<file path="src/rtl/uart_pkg.sv">
// Shared UART framing definitions used by both the transmitter and the receiver.
package uart_pkg;

  // 8N1 framing: eight data bits, LSB first, no parity, one stop bit.
  localparam int UART_DATA_BITS = 8;

  // 9600 baud at a 50 MHz system clock.
  localparam int DEFAULT_CLOCKS_PER_PULSE = 5208;

  typedef enum logic [2:0] {
    RX_IDLE  = 3'd0,
    RX_START = 3'd1,
    RX_DATA  = 3'd2,
    RX_STOP  = 3'd3,
    RX_BREAK = 3'd4
  } rx_state_e;

endpackage

</file>
<file path="src/rtl/uart_receiver_if.sv">
// Byte stream leaving the UART receiver: valid/ready handshake plus status pulses.
interface uart_receiver_if;
  import uart_pkg::*;

  logic [UART_DATA_BITS-1:0] data_out;
  logic                      out_valid;
  logic                      out_ready;
  logic                      frame_err;
  logic                      overrun;
  logic                      rx_busy;

  // The receiver produces bytes and status; the consumer only drives ready.
  modport master (
    output data_out,
    output out_valid,
    output frame_err,
    output overrun,
    output rx_busy,
    input  out_ready
  );

  modport slave (
    input  data_out,
    input  out_valid,
    input  frame_err,
    input  overrun,
    input  rx_busy,
    output out_ready
  );

endinterface

</file>
<file path="src/rtl/sync_2ff.sv">
// Generic two-flop synchroniser for asynchronous inputs, with a selectable reset value.
module sync_2ff #(
  parameter int               WIDTH     = 1,
  parameter logic [WIDTH-1:0] RESET_VAL = '1
) (
  input  logic             clk,
  input  logic             rst,
  input  logic [WIDTH-1:0] d_i,
  output logic [WIDTH-1:0] q_o
);

  logic [WIDTH-1:0] meta_q;
  logic [WIDTH-1:0] sync_q;

  // Two-stage shift; the first stage may go metastable, the second resolves it.
  always_ff @(posedge clk) begin
    // NOTE: non-blocking assignments keep both stages sampling the pre-edge values,
    // so the data really takes two clocks to pass through.
    if (rst) begin
      meta_q <= RESET_VAL;
      sync_q <= RESET_VAL;
    end else begin
      meta_q <= d_i;
      sync_q <= meta_q;
    end
  end

  assign q_o = sync_q;

endmodule

</file>
<file path="src/rtl/uart_receiver.sv">
// 8N1 UART receiver: synchronises rx, qualifies the start bit at half a bit period,
// samples each data bit and the stop bit at mid-bit, and presents bytes on valid/ready.
module uart_receiver
  import uart_pkg::*;
#(
  parameter int CLOCKS_PER_PULSE = DEFAULT_CLOCKS_PER_PULSE
) (
  input  logic            clk,
  input  logic            rst,
  input  logic            rx,
  uart_receiver_if.master rx_if
);

  localparam int HALF_PULSE = CLOCKS_PER_PULSE / 2;
  localparam int CNT_W      = $clog2(CLOCKS_PER_PULSE);

  localparam logic [CNT_W-1:0] HALF_LAST = CNT_W'(HALF_PULSE - 1);
  localparam logic [CNT_W-1:0] BIT_LAST  = CNT_W'(CLOCKS_PER_PULSE - 1);
  localparam logic [2:0]       LAST_BIT  = 3'(UART_DATA_BITS - 1);

  logic rx_s;

  rx_state_e                 state_q,     state_d;
  logic [CNT_W-1:0]          c_clocks_q,  c_clocks_d;
  logic [2:0]                c_bits_q,    c_bits_d;
  logic [UART_DATA_BITS-1:0] shift_q,     shift_d;
  logic [UART_DATA_BITS-1:0] data_q,      data_d;
  logic                      valid_q,     valid_d;
  logic                      frame_err_q, frame_err_d;
  logic                      overrun_q,   overrun_d;

  // The line idles high, so the synchroniser resets to 1 to avoid a false start.
  sync_2ff #(
    .WIDTH     (1),
    .RESET_VAL (1'b1)
  ) u_rx_sync (
    .clk (clk),
    .rst (rst),
    .d_i (rx),
    .q_o (rx_s)
  );

  // State, counters and output registers; reset aborts any frame in flight.
  always_ff @(posedge clk) begin
    if (rst) begin
      state_q     <= RX_IDLE;
      c_clocks_q  <= '0;
      c_bits_q    <= '0;
      // NOTE: the shift register is reset too, so a frame aborted by reset
      // leaves nothing behind that could leak into a later byte.
      shift_q     <= '0;
      data_q      <= '0;
      valid_q     <= 1'b0;
      frame_err_q <= 1'b0;
      overrun_q   <= 1'b0;
    end else begin
      state_q     <= state_d;
      c_clocks_q  <= c_clocks_d;
      c_bits_q    <= c_bits_d;
      shift_q     <= shift_d;
      data_q      <= data_d;
      valid_q     <= valid_d;
      frame_err_q <= frame_err_d;
      overrun_q   <= overrun_d;
    end
  end

  // Next-state, bit sampling and output handshake.
  always_comb begin
    // NOTE: every signal gets a default before the case statement, so no branch
    // can leave one unassigned and infer a latch.
    state_d     = state_q;
    c_clocks_d  = c_clocks_q;
    c_bits_d    = c_bits_q;
    shift_d     = shift_q;
    data_d      = data_q;
    valid_d     = valid_q;
    frame_err_d = 1'b0;
    overrun_d   = 1'b0;

    // Consumer takes the held byte; may be overridden below by a new byte.
    if (valid_q && rx_if.out_ready) begin
      valid_d = 1'b0;
    end

    case (state_q)
      RX_IDLE: begin
        if (!rx_s) begin
          state_d    = RX_START;
          c_clocks_d = '0;
        end
      end

      // Still low at mid start bit means a real start, not a glitch.
      RX_START: begin
        if (c_clocks_q == HALF_LAST) begin
          c_clocks_d = '0;
          if (!rx_s) begin
            state_d  = RX_DATA;
            c_bits_d = '0;
          end else begin
            state_d = RX_IDLE;
          end
        end else begin
          c_clocks_d = c_clocks_q + CNT_W'(1);
        end
      end

      // Sampling a full period after mid start lands in the middle of each data bit.
      RX_DATA: begin
        if (c_clocks_q == BIT_LAST) begin
          c_clocks_d        = '0;
          shift_d[c_bits_q] = rx_s;
          if (c_bits_q == LAST_BIT) begin
            state_d = RX_STOP;
          end else begin
            c_bits_d = c_bits_q + 3'd1;
          end
        end else begin
          c_clocks_d = c_clocks_q + CNT_W'(1);
        end
      end

      RX_STOP: begin
        if (c_clocks_q == BIT_LAST) begin
          c_clocks_d = '0;
          if (rx_s) begin
            state_d = RX_IDLE;
            // The output slot is free if empty or being emptied this very cycle.
            if (!valid_q || rx_if.out_ready) begin
              data_d  = shift_q;
              valid_d = 1'b1;
            end else begin
              overrun_d = 1'b1;
            end
          end else begin
            frame_err_d = 1'b1;
            state_d     = RX_BREAK;
          end
        end else begin
          c_clocks_d = c_clocks_q + CNT_W'(1);
        end
      end

      // A held-low line must return high before another start bit is looked for.
      RX_BREAK: begin
        if (rx_s) begin
          state_d = RX_IDLE;
        end
      end

      default: begin
        state_d = RX_IDLE;
      end
    endcase
  end

  assign rx_if.data_out  = data_q;
  assign rx_if.out_valid = valid_q;
  assign rx_if.frame_err = frame_err_q;
  assign rx_if.overrun   = overrun_q;
  assign rx_if.rx_busy   = (state_q != RX_IDLE);

endmodule

</file>
<file path="src/flat_wrapper.sv">
// flat-port wrapper written by rule: the top's interface ports become plain ports
module uart_receiver_flat import uart_pkg::*;
#(
  parameter int CLOCKS_PER_PULSE = DEFAULT_CLOCKS_PER_PULSE
)
  (clk, rst, rx, rx_if_data_out, rx_if_out_valid, rx_if_frame_err, rx_if_overrun, rx_if_rx_busy, rx_if_out_ready);
  uart_receiver_if rx_if_i ();
  input  logic clk;
  input  logic rst;
  input  logic rx;
  output wire logic [$bits(rx_if_i.data_out)-1:0] rx_if_data_out;
  output wire logic [$bits(rx_if_i.out_valid)-1:0] rx_if_out_valid;
  output wire logic [$bits(rx_if_i.frame_err)-1:0] rx_if_frame_err;
  output wire logic [$bits(rx_if_i.overrun)-1:0] rx_if_overrun;
  output wire logic [$bits(rx_if_i.rx_busy)-1:0] rx_if_rx_busy;
  input wire logic [$bits(rx_if_i.out_ready)-1:0] rx_if_out_ready;
  assign rx_if_data_out = rx_if_i.data_out;
  assign rx_if_out_valid = rx_if_i.out_valid;
  assign rx_if_frame_err = rx_if_i.frame_err;
  assign rx_if_overrun = rx_if_i.overrun;
  assign rx_if_rx_busy = rx_if_i.rx_busy;
  assign rx_if_i.out_ready = rx_if_out_ready;
  uart_receiver #(.CLOCKS_PER_PULSE(CLOCKS_PER_PULSE)) u_core (.clk(clk), .rst(rst), .rx(rx), .rx_if(rx_if_i));
endmodule
</file>
<file path="config.mk">
export PLATFORM = ihp-sg13g2
export DESIGN_NAME = uart_receiver_flat
export DESIGN_NICKNAME = d
export VERILOG_FILES = /design/src/rtl/uart_pkg.sv /design/src/rtl/uart_receiver_if.sv /design/src/rtl/sync_2ff.sv /design/src/rtl/uart_receiver.sv /design/src/flat_wrapper.sv
export SDC_FILE = /design/constraint.sdc
export NUM_CORES = 1
export LEC_CHECK = 0
export BUFFER_PORTS_ARGS = -buffer_cell sg13g2_buf_2
export CORE_MARGIN = 25
export CORE_UTILIZATION = 55
export DETAILED_ROUTE_END_ITERATION = 12
export GPL_ROUTABILITY_DRIVEN = 0
export PLACE_DENSITY_LB_ADDON = 0.12
export SLEW_MARGIN = 20
export SYNTH_ARGS = -nofsm -noshare
export SYNTH_HDL_FRONTEND = slang
export SYNTH_HIERARCHICAL = 1
export SYNTH_SLANG_ARGS = --single-unit
</file>
<file path="constraint.sdc">
create_clock -name clk -period 1.6 [get_ports clk]
set_clock_uncertainty 0.05 [all_clocks]
set_input_delay 0.24 -clock clk [delete_from_list [all_inputs] [get_ports clk]]
set_output_delay 0.24 -clock clk [all_outputs]
set_load 0.02 [all_outputs]
</file>
<file path="ihp-sg13g2_excerpts/config.mk">
# Excerpt of ihp-sg13g2/config.mk
# The design's config.mk overrides what is set with ?=.
export DONT_USE_CELLS += \
sg13g2_lgcp_1 \
sg13g2_sighold \
sg13g2_slgcp_1 \
sg13g2_dfrbp_2
export MIN_ROUTING_LAYER    ?= Metal2
export MAX_ROUTING_LAYER    ?= Metal5
</file>
<file path="ihp-sg13g2_excerpts/tech.lef">
# Excerpt of ihp-sg13g2/lef/sg13g2_tech.lef
LAYER Metal2
  TYPE ROUTING ;
  DIRECTION VERTICAL ;
  PITCH 0.48 ;
  WIDTH 0.20 ;
END Metal2
LAYER Metal3
  TYPE ROUTING ;
  DIRECTION HORIZONTAL ;
  PITCH 0.42 ;
  WIDTH 0.20 ;
END Metal3
LAYER Metal4
  TYPE ROUTING ;
  DIRECTION VERTICAL ;
  PITCH 0.48 ;
  WIDTH 0.20 ;
END Metal4
LAYER Metal5
  TYPE ROUTING ;
  DIRECTION HORIZONTAL ;
  PITCH 0.42 ;
  WIDTH 0.20 ;
END Metal5
# Excerpt of ihp-sg13g2/lef/sg13g2_stdcell.lef
SITE CoreSite
  CLASS CORE ;
  SIZE 0.48 BY 3.78 ;
END CoreSite
</file>
<file path="ihp-sg13g2_excerpts/setRC.tcl">
# Excerpt of ihp-sg13g2/setRC.tcl
# Resistance in kohm and capacitance in pF, per um of wire. Final timing uses extracted values instead.
set_layer_rc -layer Metal2 -resistance 2.53519E-03 -capacitance 1.69121E-04
set_layer_rc -layer Metal3 -resistance 1.54329E-03 -capacitance 1.82832E-04
set_layer_rc -layer Metal4 -resistance 6.31424E-04 -capacitance 1.66454E-04
set_layer_rc -layer Metal5 -resistance 6.84051E-04 -capacitance 8.57431E-05
set_wire_rc -signal -resistance 2.07259E-03 -capacitance 1.73072E-04
set_wire_rc -clock -resistance 2.48603E-03 -capacitance 1.44812E-04
</file>
<file path="ihp-sg13g2_excerpts/cells.lib">
/* An excerpt, not the whole library; the values are those that the flow read. Cells: for some kinds
   of gate, the type with the most total area after synthesis of run 1. It also covers part of the
   worst setup path after layout of run 1. Delay tables are given for some arcs of that path.
   Further tables are examples, with their first few index points only. Everything else is left out.
   */
/* ihp-sg13g2/lib/sg13g2_stdcell_typ_1p20V_25C.lib */
library (sg13g2_stdcell_typ_1p20V_25C) {
  delay_model : table_lookup;
  capacitive_load_unit (1,pf);
  leakage_power_unit : "1pW";
  time_unit : "1ns";
  voltage_unit : "1V";
  nom_temperature : 25;
  nom_voltage : 1.2;
  operating_conditions (sg13g2_stdcell_typ_1p20V_25C) {
    process : 1;
    temperature : 25;
    voltage : 1.2;
  }
  power_lut_template (POWER_7x7ds1) {
    variable_1 : input_transition_time;
    variable_2 : total_output_net_capacitance;
  }
  lu_table_template (TIMING_DELAY_7x7ds1) {
    variable_1 : input_net_transition;
    variable_2 : total_output_net_capacitance;
  }
  power_lut_template (passive_POWER_7x1ds1) {
    variable_1 : input_transition_time;
  }
  cell (sg13g2_and2_1) {
    area : 9.072;
    cell_leakage_power : 137.61;
    pin (X) {
      direction : "output";
      function : "(A*B)";
    }
    pin (A) {
      direction : "input";
      capacitance : 0.00254256;
    }
    pin (B) {
      direction : "input";
      capacitance : 0.00253612;
    }
  }
  cell (sg13g2_dfrbpq_1) {
    area : 48.9888;
    cell_leakage_power : 510.516;
    pin (Q) {
      direction : "output";
      function : "IQ";
      timing () {
        related_pin : "CLK";
        timing_sense : non_unate;
        timing_type : rising_edge;
        cell_rise (TIMING_DELAY_7x7ds1) {
          index_1 ("0.0186, 0.0966, 0.174, 0.3294, 0.6408, 1.263, 2.5074");
          index_2 ("0.001, 0.0234, 0.039, 0.0648, 0.108, 0.18, 0.3");
          values ( \
            "0.156312, 0.221556, 0.264872, 0.336742, 0.456284, 0.655461, 0.98727", \
            "0.193883, 0.259702, 0.303134, 0.374646, 0.494267, 0.693571, 1.02603", \
            "0.219552, 0.28525, 0.328671, 0.400172, 0.519756, 0.718981, 1.05283", \
            "0.258003, 0.323679, 0.367198, 0.438686, 0.558207, 0.75734, 1.0894", \
            "0.313349, 0.378983, 0.422406, 0.494019, 0.613563, 0.812697, 1.14462", \
            "0.389671, 0.455303, 0.498808, 0.570266, 0.689911, 0.889149, 1.22102", \
            "0.492522, 0.55849, 0.601935, 0.673454, 0.793027, 0.992345, 1.32417" \
          );
        }
      }
    }
    pin (CLK) {
      direction : "input";
      capacitance : 0.00276968;
      internal_power () {
        rise_power (passive_POWER_7x1ds1) {
          index_1 ("0.0186, 0.0966");
          values ( \
            "0.0110468, 0.0106605" \
          );
        }
      }
    }
    pin (D) {
      direction : "input";
      capacitance : 0.00141962;
    }
    pin (RESET_B) {
      direction : "input";
      capacitance : 0.00508666;
    }
    ff (IQ,IQN) {
      clear : "RESET_B'";
      clocked_on : "CLK";
      next_state : "D";
    }
  }
  cell (sg13g2_mux2_1) {
    area : 18.144;
    cell_leakage_power : 246.339;
    pin (X) {
      direction : "output";
      function : "(!S*A0)+(S*A1)";
      internal_power () {
        related_pin : "S";
        rise_power (POWER_7x7ds1) {
          index_1 ("0.0186, 0.0966");
          index_2 ("0.001, 0.0234");
          values ( \
            "0.00907677, 0.00945737", \
            "0.00898543, 0.00934673" \
          );
        }
      }
    }
    pin (A0) {
      direction : "input";
      capacitance : 0.00278055;
    }
    pin (A1) {
      direction : "input";
      capacitance : 0.00288461;
    }
    pin (S) {
      direction : "input";
      capacitance : 0.00505031;
    }
  }
  cell (sg13g2_nand3_1) {
    area : 9.072;
    pin (Y) {
      direction : "output";
      function : "!(A*B*C)";
      timing () {
        related_pin : "C";
        timing_sense : negative_unate;
        timing_type : combinational;
        cell_fall (TIMING_DELAY_7x7ds1) {
          index_1 ("0.0186, 0.0966, 0.174, 0.3294, 0.6408, 1.263, 2.5074");
          index_2 ("0.001, 0.0234, 0.039, 0.0648, 0.108, 0.18, 0.3");
          values ( \
            "0.0571511, 0.192513, 0.285443, 0.439264, 0.696317, 1.12471, 1.839", \
            "0.0828929, 0.223763, 0.317191, 0.471129, 0.728545, 1.15743, 1.87152", \
            "0.099889, 0.250183, 0.344842, 0.499122, 0.756678, 1.18554, 1.8998", \
            "0.123249, 0.295429, 0.395541, 0.55316, 0.811579, 1.24064, 1.95658", \
            "0.153729, 0.37037, 0.482429, 0.65214, 0.919915, 1.35218, 2.06685", \
            "0.191117, 0.4857, 0.621321, 0.817591, 1.11162, 1.56554, 2.29138", \
            "0.248953, 0.650458, 0.832689, 1.07665, 1.42319, 1.93123, 2.70611" \
          );
        }
      }
    }
    pin (A) {
      direction : "input";
      capacitance : 0.00287977;
    }
    pin (B) {
      direction : "input";
      capacitance : 0.00300949;
    }
    pin (C) {
      direction : "input";
      capacitance : 0.00297917;
    }
  }
  cell (sg13g2_nand4_1) {
    area : 10.8864;
    cell_leakage_power : 91.5718;
    pin (Y) {
      direction : "output";
      function : "!(A*B*C*D)";
    }
    pin (A) {
      direction : "input";
      capacitance : 0.00287103;
    }
    pin (B) {
      direction : "input";
      capacitance : 0.00301034;
    }
    pin (C) {
      direction : "input";
      capacitance : 0.00302907;
    }
    pin (D) {
      direction : "input";
      capacitance : 0.00299934;
    }
  }
  cell (sg13g2_nor2_1) {
    area : 7.2576;
    cell_leakage_power : 82.9235;
    pin (Y) {
      direction : "output";
      function : "!(A+B)";
      timing () {
        related_pin : "A";
        timing_sense : negative_unate;
        timing_type : combinational;
        cell_rise (TIMING_DELAY_7x7ds1) {
          index_1 ("0.0186, 0.0966, 0.174, 0.3294, 0.6408, 1.263, 2.5074");
          index_2 ("0.001, 0.0234, 0.039, 0.0648, 0.108, 0.18, 0.3");
          values ( \
            "0.0419479, 0.172917, 0.262696, 0.410879, 0.65908, 1.07259, 1.76256", \
            "0.0656106, 0.20404, 0.294121, 0.442904, 0.691418, 1.10509, 1.79543", \
            "0.078468, 0.231196, 0.322426, 0.471306, 0.720053, 1.13415, 1.82326", \
            "0.0942048, 0.278964, 0.376611, 0.528871, 0.778382, 1.19248, 1.88214", \
            "0.113173, 0.354733, 0.468592, 0.635964, 0.89528, 1.31255, 2.0027", \
            "0.138483, 0.462657, 0.607311, 0.806095, 1.09842, 1.54006, 2.23976", \
            "0.171975, 0.607649, 0.801928, 1.06065, 1.41535, 1.92632, 2.68189" \
          );
        }
      }
    }
    pin (A) {
      direction : "input";
      capacitance : 0.00304068;
    }
    pin (B) {
      direction : "input";
      capacitance : 0.00291906;
    }
  }
}
</file>
; ---- Use of the excerpt's cells after synthesis of run 1
[synth_cells_by_type]
columns = cell_type, n, total_area_um2
row1 = dfrbpq_1, 40, 1959.6
row2 = mux2_1, 16, 290.3
row3 = and2_1, 22, 199.6
row4 = nand4_1, 13, 141.5
row5 = nand3_1, 14, 127.0
row6 = nor2_1, 17, 123.4
row7 = other types (25), 115, 1152.1
row8 = total, 237, 3993.5

; ---- Cell delays on the worst setup path of the routed design of run 1
; Loads are pin plus wire capacitance. Wire resistance can move a delay away from a plain table lookup.
[layout_path_start]
path_type = register -> register
launch_clock_arrival_ns = 0.2230
[layout_path_arcs]
columns = cell_type, pins, edge_in_out, wire_delay_in_ns, in_slew_ns, fanout, output_load_pF, arc_delay_ns, t_out_ns
row1 = dfrbpq_1, CLK to Q, rise to rise, 0.0000, 0.0394, 5, 0.0239, 0.2331, 0.4561
row2 = nand3_1, C to Y, rise to fall, 0.0000, 0.1030, 3, 0.0162, 0.1802, 0.6364
row3 = or4_1, C to X, fall to fall, 0.0002, 0.1575, 8, 0.0435, 0.3486, 0.9852
row4 = nor2_1, A to Y, fall to rise, 0.0009, 0.1608, 4, 0.0202, 0.2049, 1.1910
row5 = nand3_1, B to Y, rise to fall, 0.0003, 0.1974, 2, 0.0113, 0.1746, 1.3659
row6 = a21oi_1, A2 to Y, fall to rise, 0.0001, 0.1306, 1, 0.0068, 0.1274, 1.4934
[layout_path_end]
arrival_ns = 1.4935
required_time_ns = 1.6400
path_slack_ns = 0.1465

==> impl_metrics.env, run 1 <==
export IMPL_p_leak_nw=167
export IMPL_synth_flop_cell="dfrbpq_1"
export IMPL_whs_ns=0.129
export IMPL_ioPinCount=16
export IMPL_wl_metal2_microns=3480
export IMPL_min_period_ns=1.45
export IMPL_critPathLaunchType="flop"
export IMPL_setup_viol=0
export IMPL_nNetsFinal=308
export IMPL_worst_path_most_repeated_cell="nand3_1"
export IMPL_clockBufferDepth=2
export IMPL_portBuffers=15
export IMPL_taps=0
export IMPL_grt_antenna_before_repair=0
export IMPL_num_vias=1814
export IMPL_power_density_nw_per_um2=419
export IMPL_fanout_violations=0
export IMPL_cpMaxStageDelayCell="or4_1"
export IMPL_critPathRequiredTime_ns=1.64
export IMPL_yosysMostFrequentCell="dfrbpq_1"
export IMPL_cts_resized=0
export IMPL_cts_tree="done"
export IMPL_end_kind="flop"
export IMPL_cts_setup_buffers=0
export IMPL_min_delay_path_class="in -> reg"
export IMPL_grt_max_degree=9
export IMPL_drt_iter0_drc=150
export IMPL_worstHoldStart="rst"
export IMPL_dr_wl_metal3_microns=2690
export IMPL_wl_per_cell_microns=20.9
export IMPL_wl_metal4_microns=158
export IMPL_dieArea_sq_um=18300
export IMPL_cp_cell_sequence="nand3_1 -> or4_1 -> nor2_1 -> nand3_1 -> a21oi_1"
export IMPL_clock_sinks=40
export IMPL_synth_comb_area_leader="simple AND/OR/NAND/NOR gates"
export IMPL_drv_slew=0
export IMPL_worst_path_largest_cell_delay_ns=0.35
export IMPL_relSlewSlack=0.900
export IMPL_grt_pass1_wl_microns=10600
export IMPL_netlist_instances=237
export IMPL_synth_compound_area_frac=0.0904
export IMPL_insertion_delay_ns=0.23
export IMPL_yosysWarnings=5
export IMPL_dpl_hpwl_microns=4810
export IMPL_synthXorXnorAreaFrac=0.0254
export IMPL_final_core_util=0.647
export IMPL_via_per_inst=6.01
export IMPL_r2r_setup_slack_ns=0.15
export IMPL_start_util=0.568
export IMPL_timing_hold_violations_final=0
export IMPL_finalCritPeriodShare=0.908
export IMPL_peakVddDrop_v=0.00310
export IMPL_worstSetupPathType="reg -> reg"
export IMPL_tightest_slew_ns=0.251
export IMPL_synth_simple_area_share=0.278
export IMPL_synthMuxAreaShare=0.0727
export IMPL_syn_to_final_growth_pct=13.9
export IMPL_overflow=0
export IMPL_cts_buffers=9
export IMPL_r2r_end="u_core/rx_if.out_valid"
export IMPL_holdPathEnd="u_core/c_clocks_q[0]"
export IMPL_htreeDepth=3
export IMPL_drt_drc_violations_left=0
export IMPL_syn_cell_area_sq_um=3990
export IMPL_tns_ns=0
export IMPL_worstPathArrival_ns=1.49
export IMPL_drive_gt1_frac=0.0927
export IMPL_critPathMaxFanout=8
export IMPL_grt_pass1_vias=1826
export IMPL_firstDrtPassIters=4
export IMPL_synth_top_area_frac=0.491
export IMPL_fmax_ghz=0.688
export IMPL_grt_usage=0.0517
export IMPL_placementRows=22
export IMPL_ys_top_cells_by_area="dfrbpq_1 (49%), mux2_1 (7.3%), and2_1 (5.0%)"
export IMPL_drv_cap=0
export IMPL_synth_seq_cells=40
export IMPL_rsz0062_at_grt="no"
export IMPL_reg2reg_depth=5
export IMPL_synth_avg_cell_area_sq_um=16.9
export IMPL_yosys_top_cells_count="dfrbpq_1 (40), and2_1 (22), nor2_1 (17), mux2_1 (16), nand3_1 (14)"
export IMPL_cts_clk_slew_worst_paths_ns=0.04
export IMPL_root_buffer="buf_4"
export IMPL_ant_nets=0
export IMPL_r2r_start="u_core/c_clocks_q[2]"
export IMPL_core_area_sq_um=7030
export IMPL_status="finished clean"
export IMPL_fill_cells=380
export IMPL_die_w_microns=135
export IMPL_crit_buf_inv=0
export IMPL_synth_cell_types=31
export IMPL_fp_dieH_microns=135
export IMPL_routed_wl_microns=6320
export IMPL_hold_depth=2
export IMPL_ctsHoldBuffers=0
export IMPL_cp_top_family="simple AND/OR/NAND/NOR gates"
export IMPL_n_antenna_cell=0
export IMPL_synth_seq_area_share=0.491
export IMPL_yosysTopAreaCell="dfrbpq_1"
==> area by class of cell <==
| type | instances | area (sq um) | area share |
|---|---|---|---|
| multi-input combinational | 172 | 1860 | 0.410 |
| sequential | 40 | 1960 | 0.431 |
| timing repair buffer | 30 | 245 | 0.0538 |
| tie | 40 | 290 | 0.0638 |
| clock buffer | 9 | 131 | 0.0287 |
| inverter | 11 | 59.9 | 0.0132 |
==> kinds of logic (layout without fill, tap and decap cells) <==
logic type,Yosys count,after routing
simple gates,114,114
flops,40,40
other cells,2,40
xor+xnor,7,7
compound gates,35,35
buf+inv,23,50
mux,16,16
==> stage by stage <==
| stage | power [mW] | instance area [sq um] | std cells | setup slack [ns] |
|---|---|---|---|---|
| 6_report | 1.91 | 4550 | 302 | 0.147 |
| 5_1_grt | 1.98 | 4550 | 302 | 0.0484 |
| 4_1_cts | 1.92 | 4550 | 302 | 0.166 |
| 3_5_place_dp | 1.51 | 4420 | 293 | 0.181 |
| 3_3_place_gp | 1.51 | 4420 | 293 | 0.218 |
| 2_1_floorplan | 1.47 | 4270 | 275 | 0.334 |
==> flip-flops by register name, summed over array words and instances (netlist names) <==
name / cells
u_core/rx_if.overrun: 1
u_core/shift_q: 8
u_core/rx_if.data_out: 8
u_core/rx_if.out_valid: 1
u_core/c_bits_q: 3
u_core/state_q: 3
u_core/u_rx_sync/meta_q: 1
u_core/c_clocks_q: 13
u_core/u_rx_sync/q_o: 1
u_core/rx_if.frame_err: 1
==> worst max path at each step <==
stage	start	to	slack [ns]	depth (start not counted)
floorplan	u_core/c_clocks_q[2]	u_core/rx_if.data_out[0]	0.33	6
global placement	u_core/c_clocks_q[2]	u_core/c_clocks_q[12]	0.22	5
detailed placement	u_core/c_clocks_q[2]	u_core/rx_if.out_valid	0.18	5
CTS	u_core/c_clocks_q[2]	u_core/rx_if.out_valid	0.17	5
global route	u_core/c_clocks_q[2]	u_core/rx_if.out_valid	0.05	5
finish	u_core/c_clocks_q[2]	u_core/rx_if.out_valid	0.15	5
==> metal layers <==
metal   share of wire  GRT usage
Metal2           0.55      0.139
Metal3           0.42     0.0746
Metal4          0.025   0.000514
Metal5              0          0
==> placed cells by master (no fill, tap or decap), drive strengths merged, types with 4 or more instances in the layout <==
cell type / count
a21o: 4
nor4: 9
nand2b: 5
nand4: 13
nor2: 18
nand2: 12
dfrbpq: 40
buf: 39
inv: 11
tiehi: 40
nand3: 14
o21ai: 13
a221oi: 4
xor2: 5
a21oi: 13
or3: 5
and2: 22
mux2: 16
or4: 5
==> report_power, final <==
part / switching, mW / total [mW] / internal [mW]
combinational: 0.0809 / 0.118 / 0.0369
sequential: 0.0120 / 1.38 / 1.36
clock: 0.207 / 0.412 / 0.206
total: 0.299 / 1.91 / 1.61
Note: power is estimated with default switching activity, not from simulation.
==> run 2, diff against run 1 <==
- PLACE_DENSITY: not set -> 0.87
- PLACE_DENSITY_LB_ADDON: 0.12 -> not set
- clock period: 1.6 -> 1.66 ns (I/O delays scaled with it)
==> impl_metrics.env, run 2 (synthesis gave the netlist of run 1 again) <==
export IMPL_drt_drc_violations_left=0
export IMPL_ioPinCount=16
export IMPL_setup_viol=0
export IMPL_ctsHoldBuffers=0
export IMPL_wl_per_cell_microns=22.4
export IMPL_taps=0
export IMPL_n_antenna_cell=0
export IMPL_rsz0062_at_grt="no"
export IMPL_core_area_sq_um=7030
export IMPL_p_leak_nw=174
export IMPL_die_w_microns=135
export IMPL_portBuffers=15
export IMPL_place_area_sq_um=4400
export IMPL_critPathRequiredTime_ns=1.71
export IMPL_grt_pass1_vias=1806
export IMPL_syn_to_final_growth_pct=13.4
export IMPL_peakVddDrop_v=0.00333
export IMPL_drt_iter0_drc=260
export IMPL_clockBufferDepth=2
export IMPL_reg2reg_depth=5
export IMPL_status="finished clean"
export IMPL_nNetsFinal=305
export IMPL_dp_cells=290
export IMPL_relSlewSlack=0.844
export IMPL_cts_setup_buffers=0
export IMPL_tns_ns=0
export IMPL_grt_max_degree=9
export IMPL_end_kind="flop"
export IMPL_insertion_delay_ns=0.23
export IMPL_fp_dieH_microns=135
export IMPL_drv_slew=0
export IMPL_ant_nets=0
export IMPL_top_layer="Metal4"
export IMPL_cts_buffers=9
export IMPL_grt_pass1_wl_microns=11100
export IMPL_num_vias=1824
export IMPL_p_total_mw=1.85
export IMPL_htreeDepth=3
export IMPL_whs_ns=0.141
export IMPL_overflow=0
export IMPL_top_register="u_core/c_clocks_q"
export IMPL_fin_area_sq_um=4530
export IMPL_dr_wl_metal3_microns=2730
export IMPL_drive_gt1_frac=0.0936
export IMPL_via_per_inst=6.10
export IMPL_worstSetupPathType="reg -> reg"
export IMPL_hold_depth=2
export IMPL_start_util=0.568
export IMPL_cts_tree="done"
export IMPL_place_ws_ns=0.241
export IMPL_wl_metal4_microns=336
export IMPL_fin_cells=299
export IMPL_tightest_slew_ns=0.391
export IMPL_placementRows=22
export IMPL_cts_clk_slew_worst_paths_ns=0.04
export IMPL_min_delay_path_class="in -> reg"
export IMPL_final_core_util=0.644
export IMPL_worstPathArrival_ns=1.52
export IMPL_clock_sinks=40
export IMPL_dieArea_sq_um=18300
export IMPL_dpl_hpwl_microns=5060
export IMPL_timing_hold_violations_final=0
export IMPL_largest_reg_flops=13
export IMPL_cts_resized=0
export IMPL_drv_cap=0
export IMPL_grt_usage=0.0550
export IMPL_fanout_violations=0
export IMPL_critPathLaunchType="flop"
export IMPL_firstDrtPassIters=5
export IMPL_grt_antenna_before_repair=0
export IMPL_fin_ws_ns=0.190
export IMPL_critPathMaxFanout=8
export IMPL_wl_metal2_microns=3620
export IMPL_mostFrequentLayoutCells="dfrbpq_1 (40), tiehi (40), and2_1 (22)"
export IMPL_fmax_ghz=0.680
export IMPL_root_buffer="buf_4"
export IMPL_routed_wl_microns=6690
export IMPL_finalCritPeriodShare=0.885
export IMPL_min_period_ns=1.47
export IMPL_power_density_nw_per_um2=408
[run 2: cell types whose count changed in the layout (fill, tap and decap cells not counted)]
cell,previous run,this run
buf_1,15,12
[run 2: cell type report]
class                      count  area (sq um)
fill                         359          2500
sequential                    40          1960
multi-input combinational    172          1860
tie                           40           290
timing repair buffer          27           223
clock buffer                   9           131
inverter                      11          59.9
[run 2: per-layer routing]
layer	track usage	vias up
Metal5	0	-
Metal4	0.00308	0
Metal3	0.0746	61
Metal2	0.152	802
Metal1	-	961
[run 2: power breakdown]
group          total, mW  internal [mW]  switching (mW)
clock              0.409          0.198           0.210
sequential          1.32           1.31          0.0112
combinational      0.113         0.0342          0.0791
total               1.85           1.55           0.301
[run 2: worst max-delay path, cell delays in order, from the launching register on]
cell and delay [ns]:
dfrbpq_1 0.27, nor2_1 0.14, a21oi_2 0.18, nand4_1 0.39, or4_1 0.26, o21ai_1 0.05
[run 2: final timing paths]
kind                                               from                 endpoint  slack (ns)
worst min-delay path                                 rx  u_core/u_rx_sync/meta_q        0.14
worst min register to register  u_core/u_rx_sync/meta_q     u_core/u_rx_sync/q_o        0.24
worst max-delay path                  u_core/state_q[0]     u_core/c_clocks_q[8]        0.19
worst max register to register        u_core/state_q[0]     u_core/c_clocks_q[8]        0.19
==> run 3, diff against run 2 <==
- PLACE_DENSITY: 0.87 -> 0.76
- SKIP_LAST_GASP: not set -> 1
==> impl_metrics.env, run 3 (synthesis gave the netlist of run 1 again) <==
export IMPL_p_leak_nw=172
export IMPL_status="finished clean"
export IMPL_clockBufferDepth=2
export IMPL_grt_pass1_vias=1748
export IMPL_finalCritPeriodShare=0.861
export IMPL_via_per_inst=5.87
export IMPL_syn_to_final_growth_pct=13.7
export IMPL_fp_dieH_microns=135
export IMPL_mostFrequentLayoutCells="dfrbpq_1 (40), tiehi (40), and2_1 (22)"
export IMPL_grt_antenna_before_repair=0
export IMPL_critPathMaxFanout=8
export IMPL_wl_per_cell_microns=20.9
export IMPL_drv_cap=0
export IMPL_drive_gt1_frac=0.0930
export IMPL_placementRows=22
export IMPL_critPathLaunchType="flop"
export IMPL_ioPinCount=16
export IMPL_cts_buffers=9
export IMPL_tns_ns=0
export IMPL_power_density_nw_per_um2=404
export IMPL_drt_iter0_drc=136
export IMPL_largest_reg_flops=13
export IMPL_peakVddDrop_v=0.00210
export IMPL_min_delay_path_class="in -> reg"
export IMPL_worstPathArrival_ns=1.50
export IMPL_multi_input_area_sq_um=1860
export IMPL_dieArea_sq_um=18300
export IMPL_fmax_ghz=0.700
export IMPL_portBuffers=15
export IMPL_seq_area_sq_um=1960
export IMPL_fill_cells=364
export IMPL_overflow=0
export IMPL_cpMaxStageDelayCell="or4_1"
export IMPL_insertion_delay_ns=0.23
export IMPL_worst_path_largest_cell_delay_ns=0.35
export IMPL_p_total_mw=1.84
export IMPL_firstDrtPassIters=4
export IMPL_drv_slew=0
export IMPL_ant_nets=0
export IMPL_cp_cell_sequence="nand3_1 -> or4_1 -> nor4_1 -> mux2_1 -> and2_1"
export IMPL_drt_drc_violations_left=0
export IMPL_grt_max_degree=9
export IMPL_htreeDepth=3
export IMPL_grt_usage=0.0516
export IMPL_routed_wl_microns=6290
export IMPL_critPathRequiredTime_ns=1.73
export IMPL_die_w_microns=135
export IMPL_top_register="u_core/c_clocks_q"
export IMPL_worstSetupPathType="reg -> reg"
export IMPL_min_period_ns=1.43
export IMPL_timing_hold_violations_final=0
export IMPL_dpl_hpwl_microns=4850
export IMPL_n_antenna_cell=0
export IMPL_num_vias=1766
export IMPL_end_kind="flop"
export IMPL_cts_setup_buffers=0
export IMPL_root_buffer="buf_4"
export IMPL_rsz0062_at_grt="no"
export IMPL_tightest_slew_ns=0.262
export IMPL_cts_clk_slew_worst_paths_ns=0.04
export IMPL_relSlewSlack=0.896
export IMPL_grt_pass1_wl_microns=10400
export IMPL_taps=0
export IMPL_cts_resized=0
export IMPL_core_area_sq_um=7030
export IMPL_nNetsFinal=307
export IMPL_fanout_violations=0
export IMPL_start_util=0.568
export IMPL_clock_sinks=40
export IMPL_cts_tree="done"
export IMPL_setup_viol=0
export IMPL_ctsHoldBuffers=0
==> run 3: worst paths after layout <==
kind,start,endpoint,slack [ns],cells after the start
worst max-delay path,u_core/c_clocks_q[2],u_core/shift_q[3],0.23,5
worst min-delay path,rx,u_core/u_rx_sync/meta_q,0.14,2
worst max register to register,u_core/c_clocks_q[2],u_core/shift_q[3],0.23,5
worst min register to register,u_core/u_rx_sync/meta_q,u_core/u_rx_sync/q_o,0.23,1
==> run 3: metrics by stage <==
step | hold slack (ns) | cells | util | cell area [sq um] | setup slack, ns
detailed placement | 0.222 | 292 | 0.628 | 4410 | 0.256
floorplan | 0.216 | 275 | - | 4270 | 0.394
finish | 0.137 | 301 | 0.646 | 4540 | 0.231
global route | 0.121 | 301 | 0.646 | 4540 | 0.0937
CTS | 0.129 | 301 | 0.646 | 4540 | 0.248
global placement | 0.218 | 292 | 0.628 | 4410 | 0.269
==> run 3: worst max-delay path, delay by kind of cell, from the launching register on <==
family           cells  cell delay [ns]
multiplexers         1             0.20
flip-flops           1             0.25
AND/OR/NAND/NOR      4             0.82
==> run 3: final cells by class <==
| class | instances | area share |
|---|---|---|
| multi-input combinational | 172 | 0.410 |
| tie | 40 | 0.0639 |
| inverter | 11 | 0.0132 |
| sequential | 40 | 0.431 |
| timing repair buffer | 29 | 0.0523 |
| clock buffer | 9 | 0.0288 |
==> run 3: per-layer routing <==
layer / wire (microns) / vias to the layer above / GRT usage
Metal4: 196 / 0 / 0
Metal2: 3460 / 764 / 0.137
Metal5: 0 / - / 0
Metal3: 2640 / 39 / 0.0764
Metal1: - / 963 / -
==> run 3: report_power, final <==
group	internal (mW)	switching (mW)
sequential	1.31	0.0113
clock	0.198	0.200
combinational	0.0343	0.0783
total	1.55	0.290
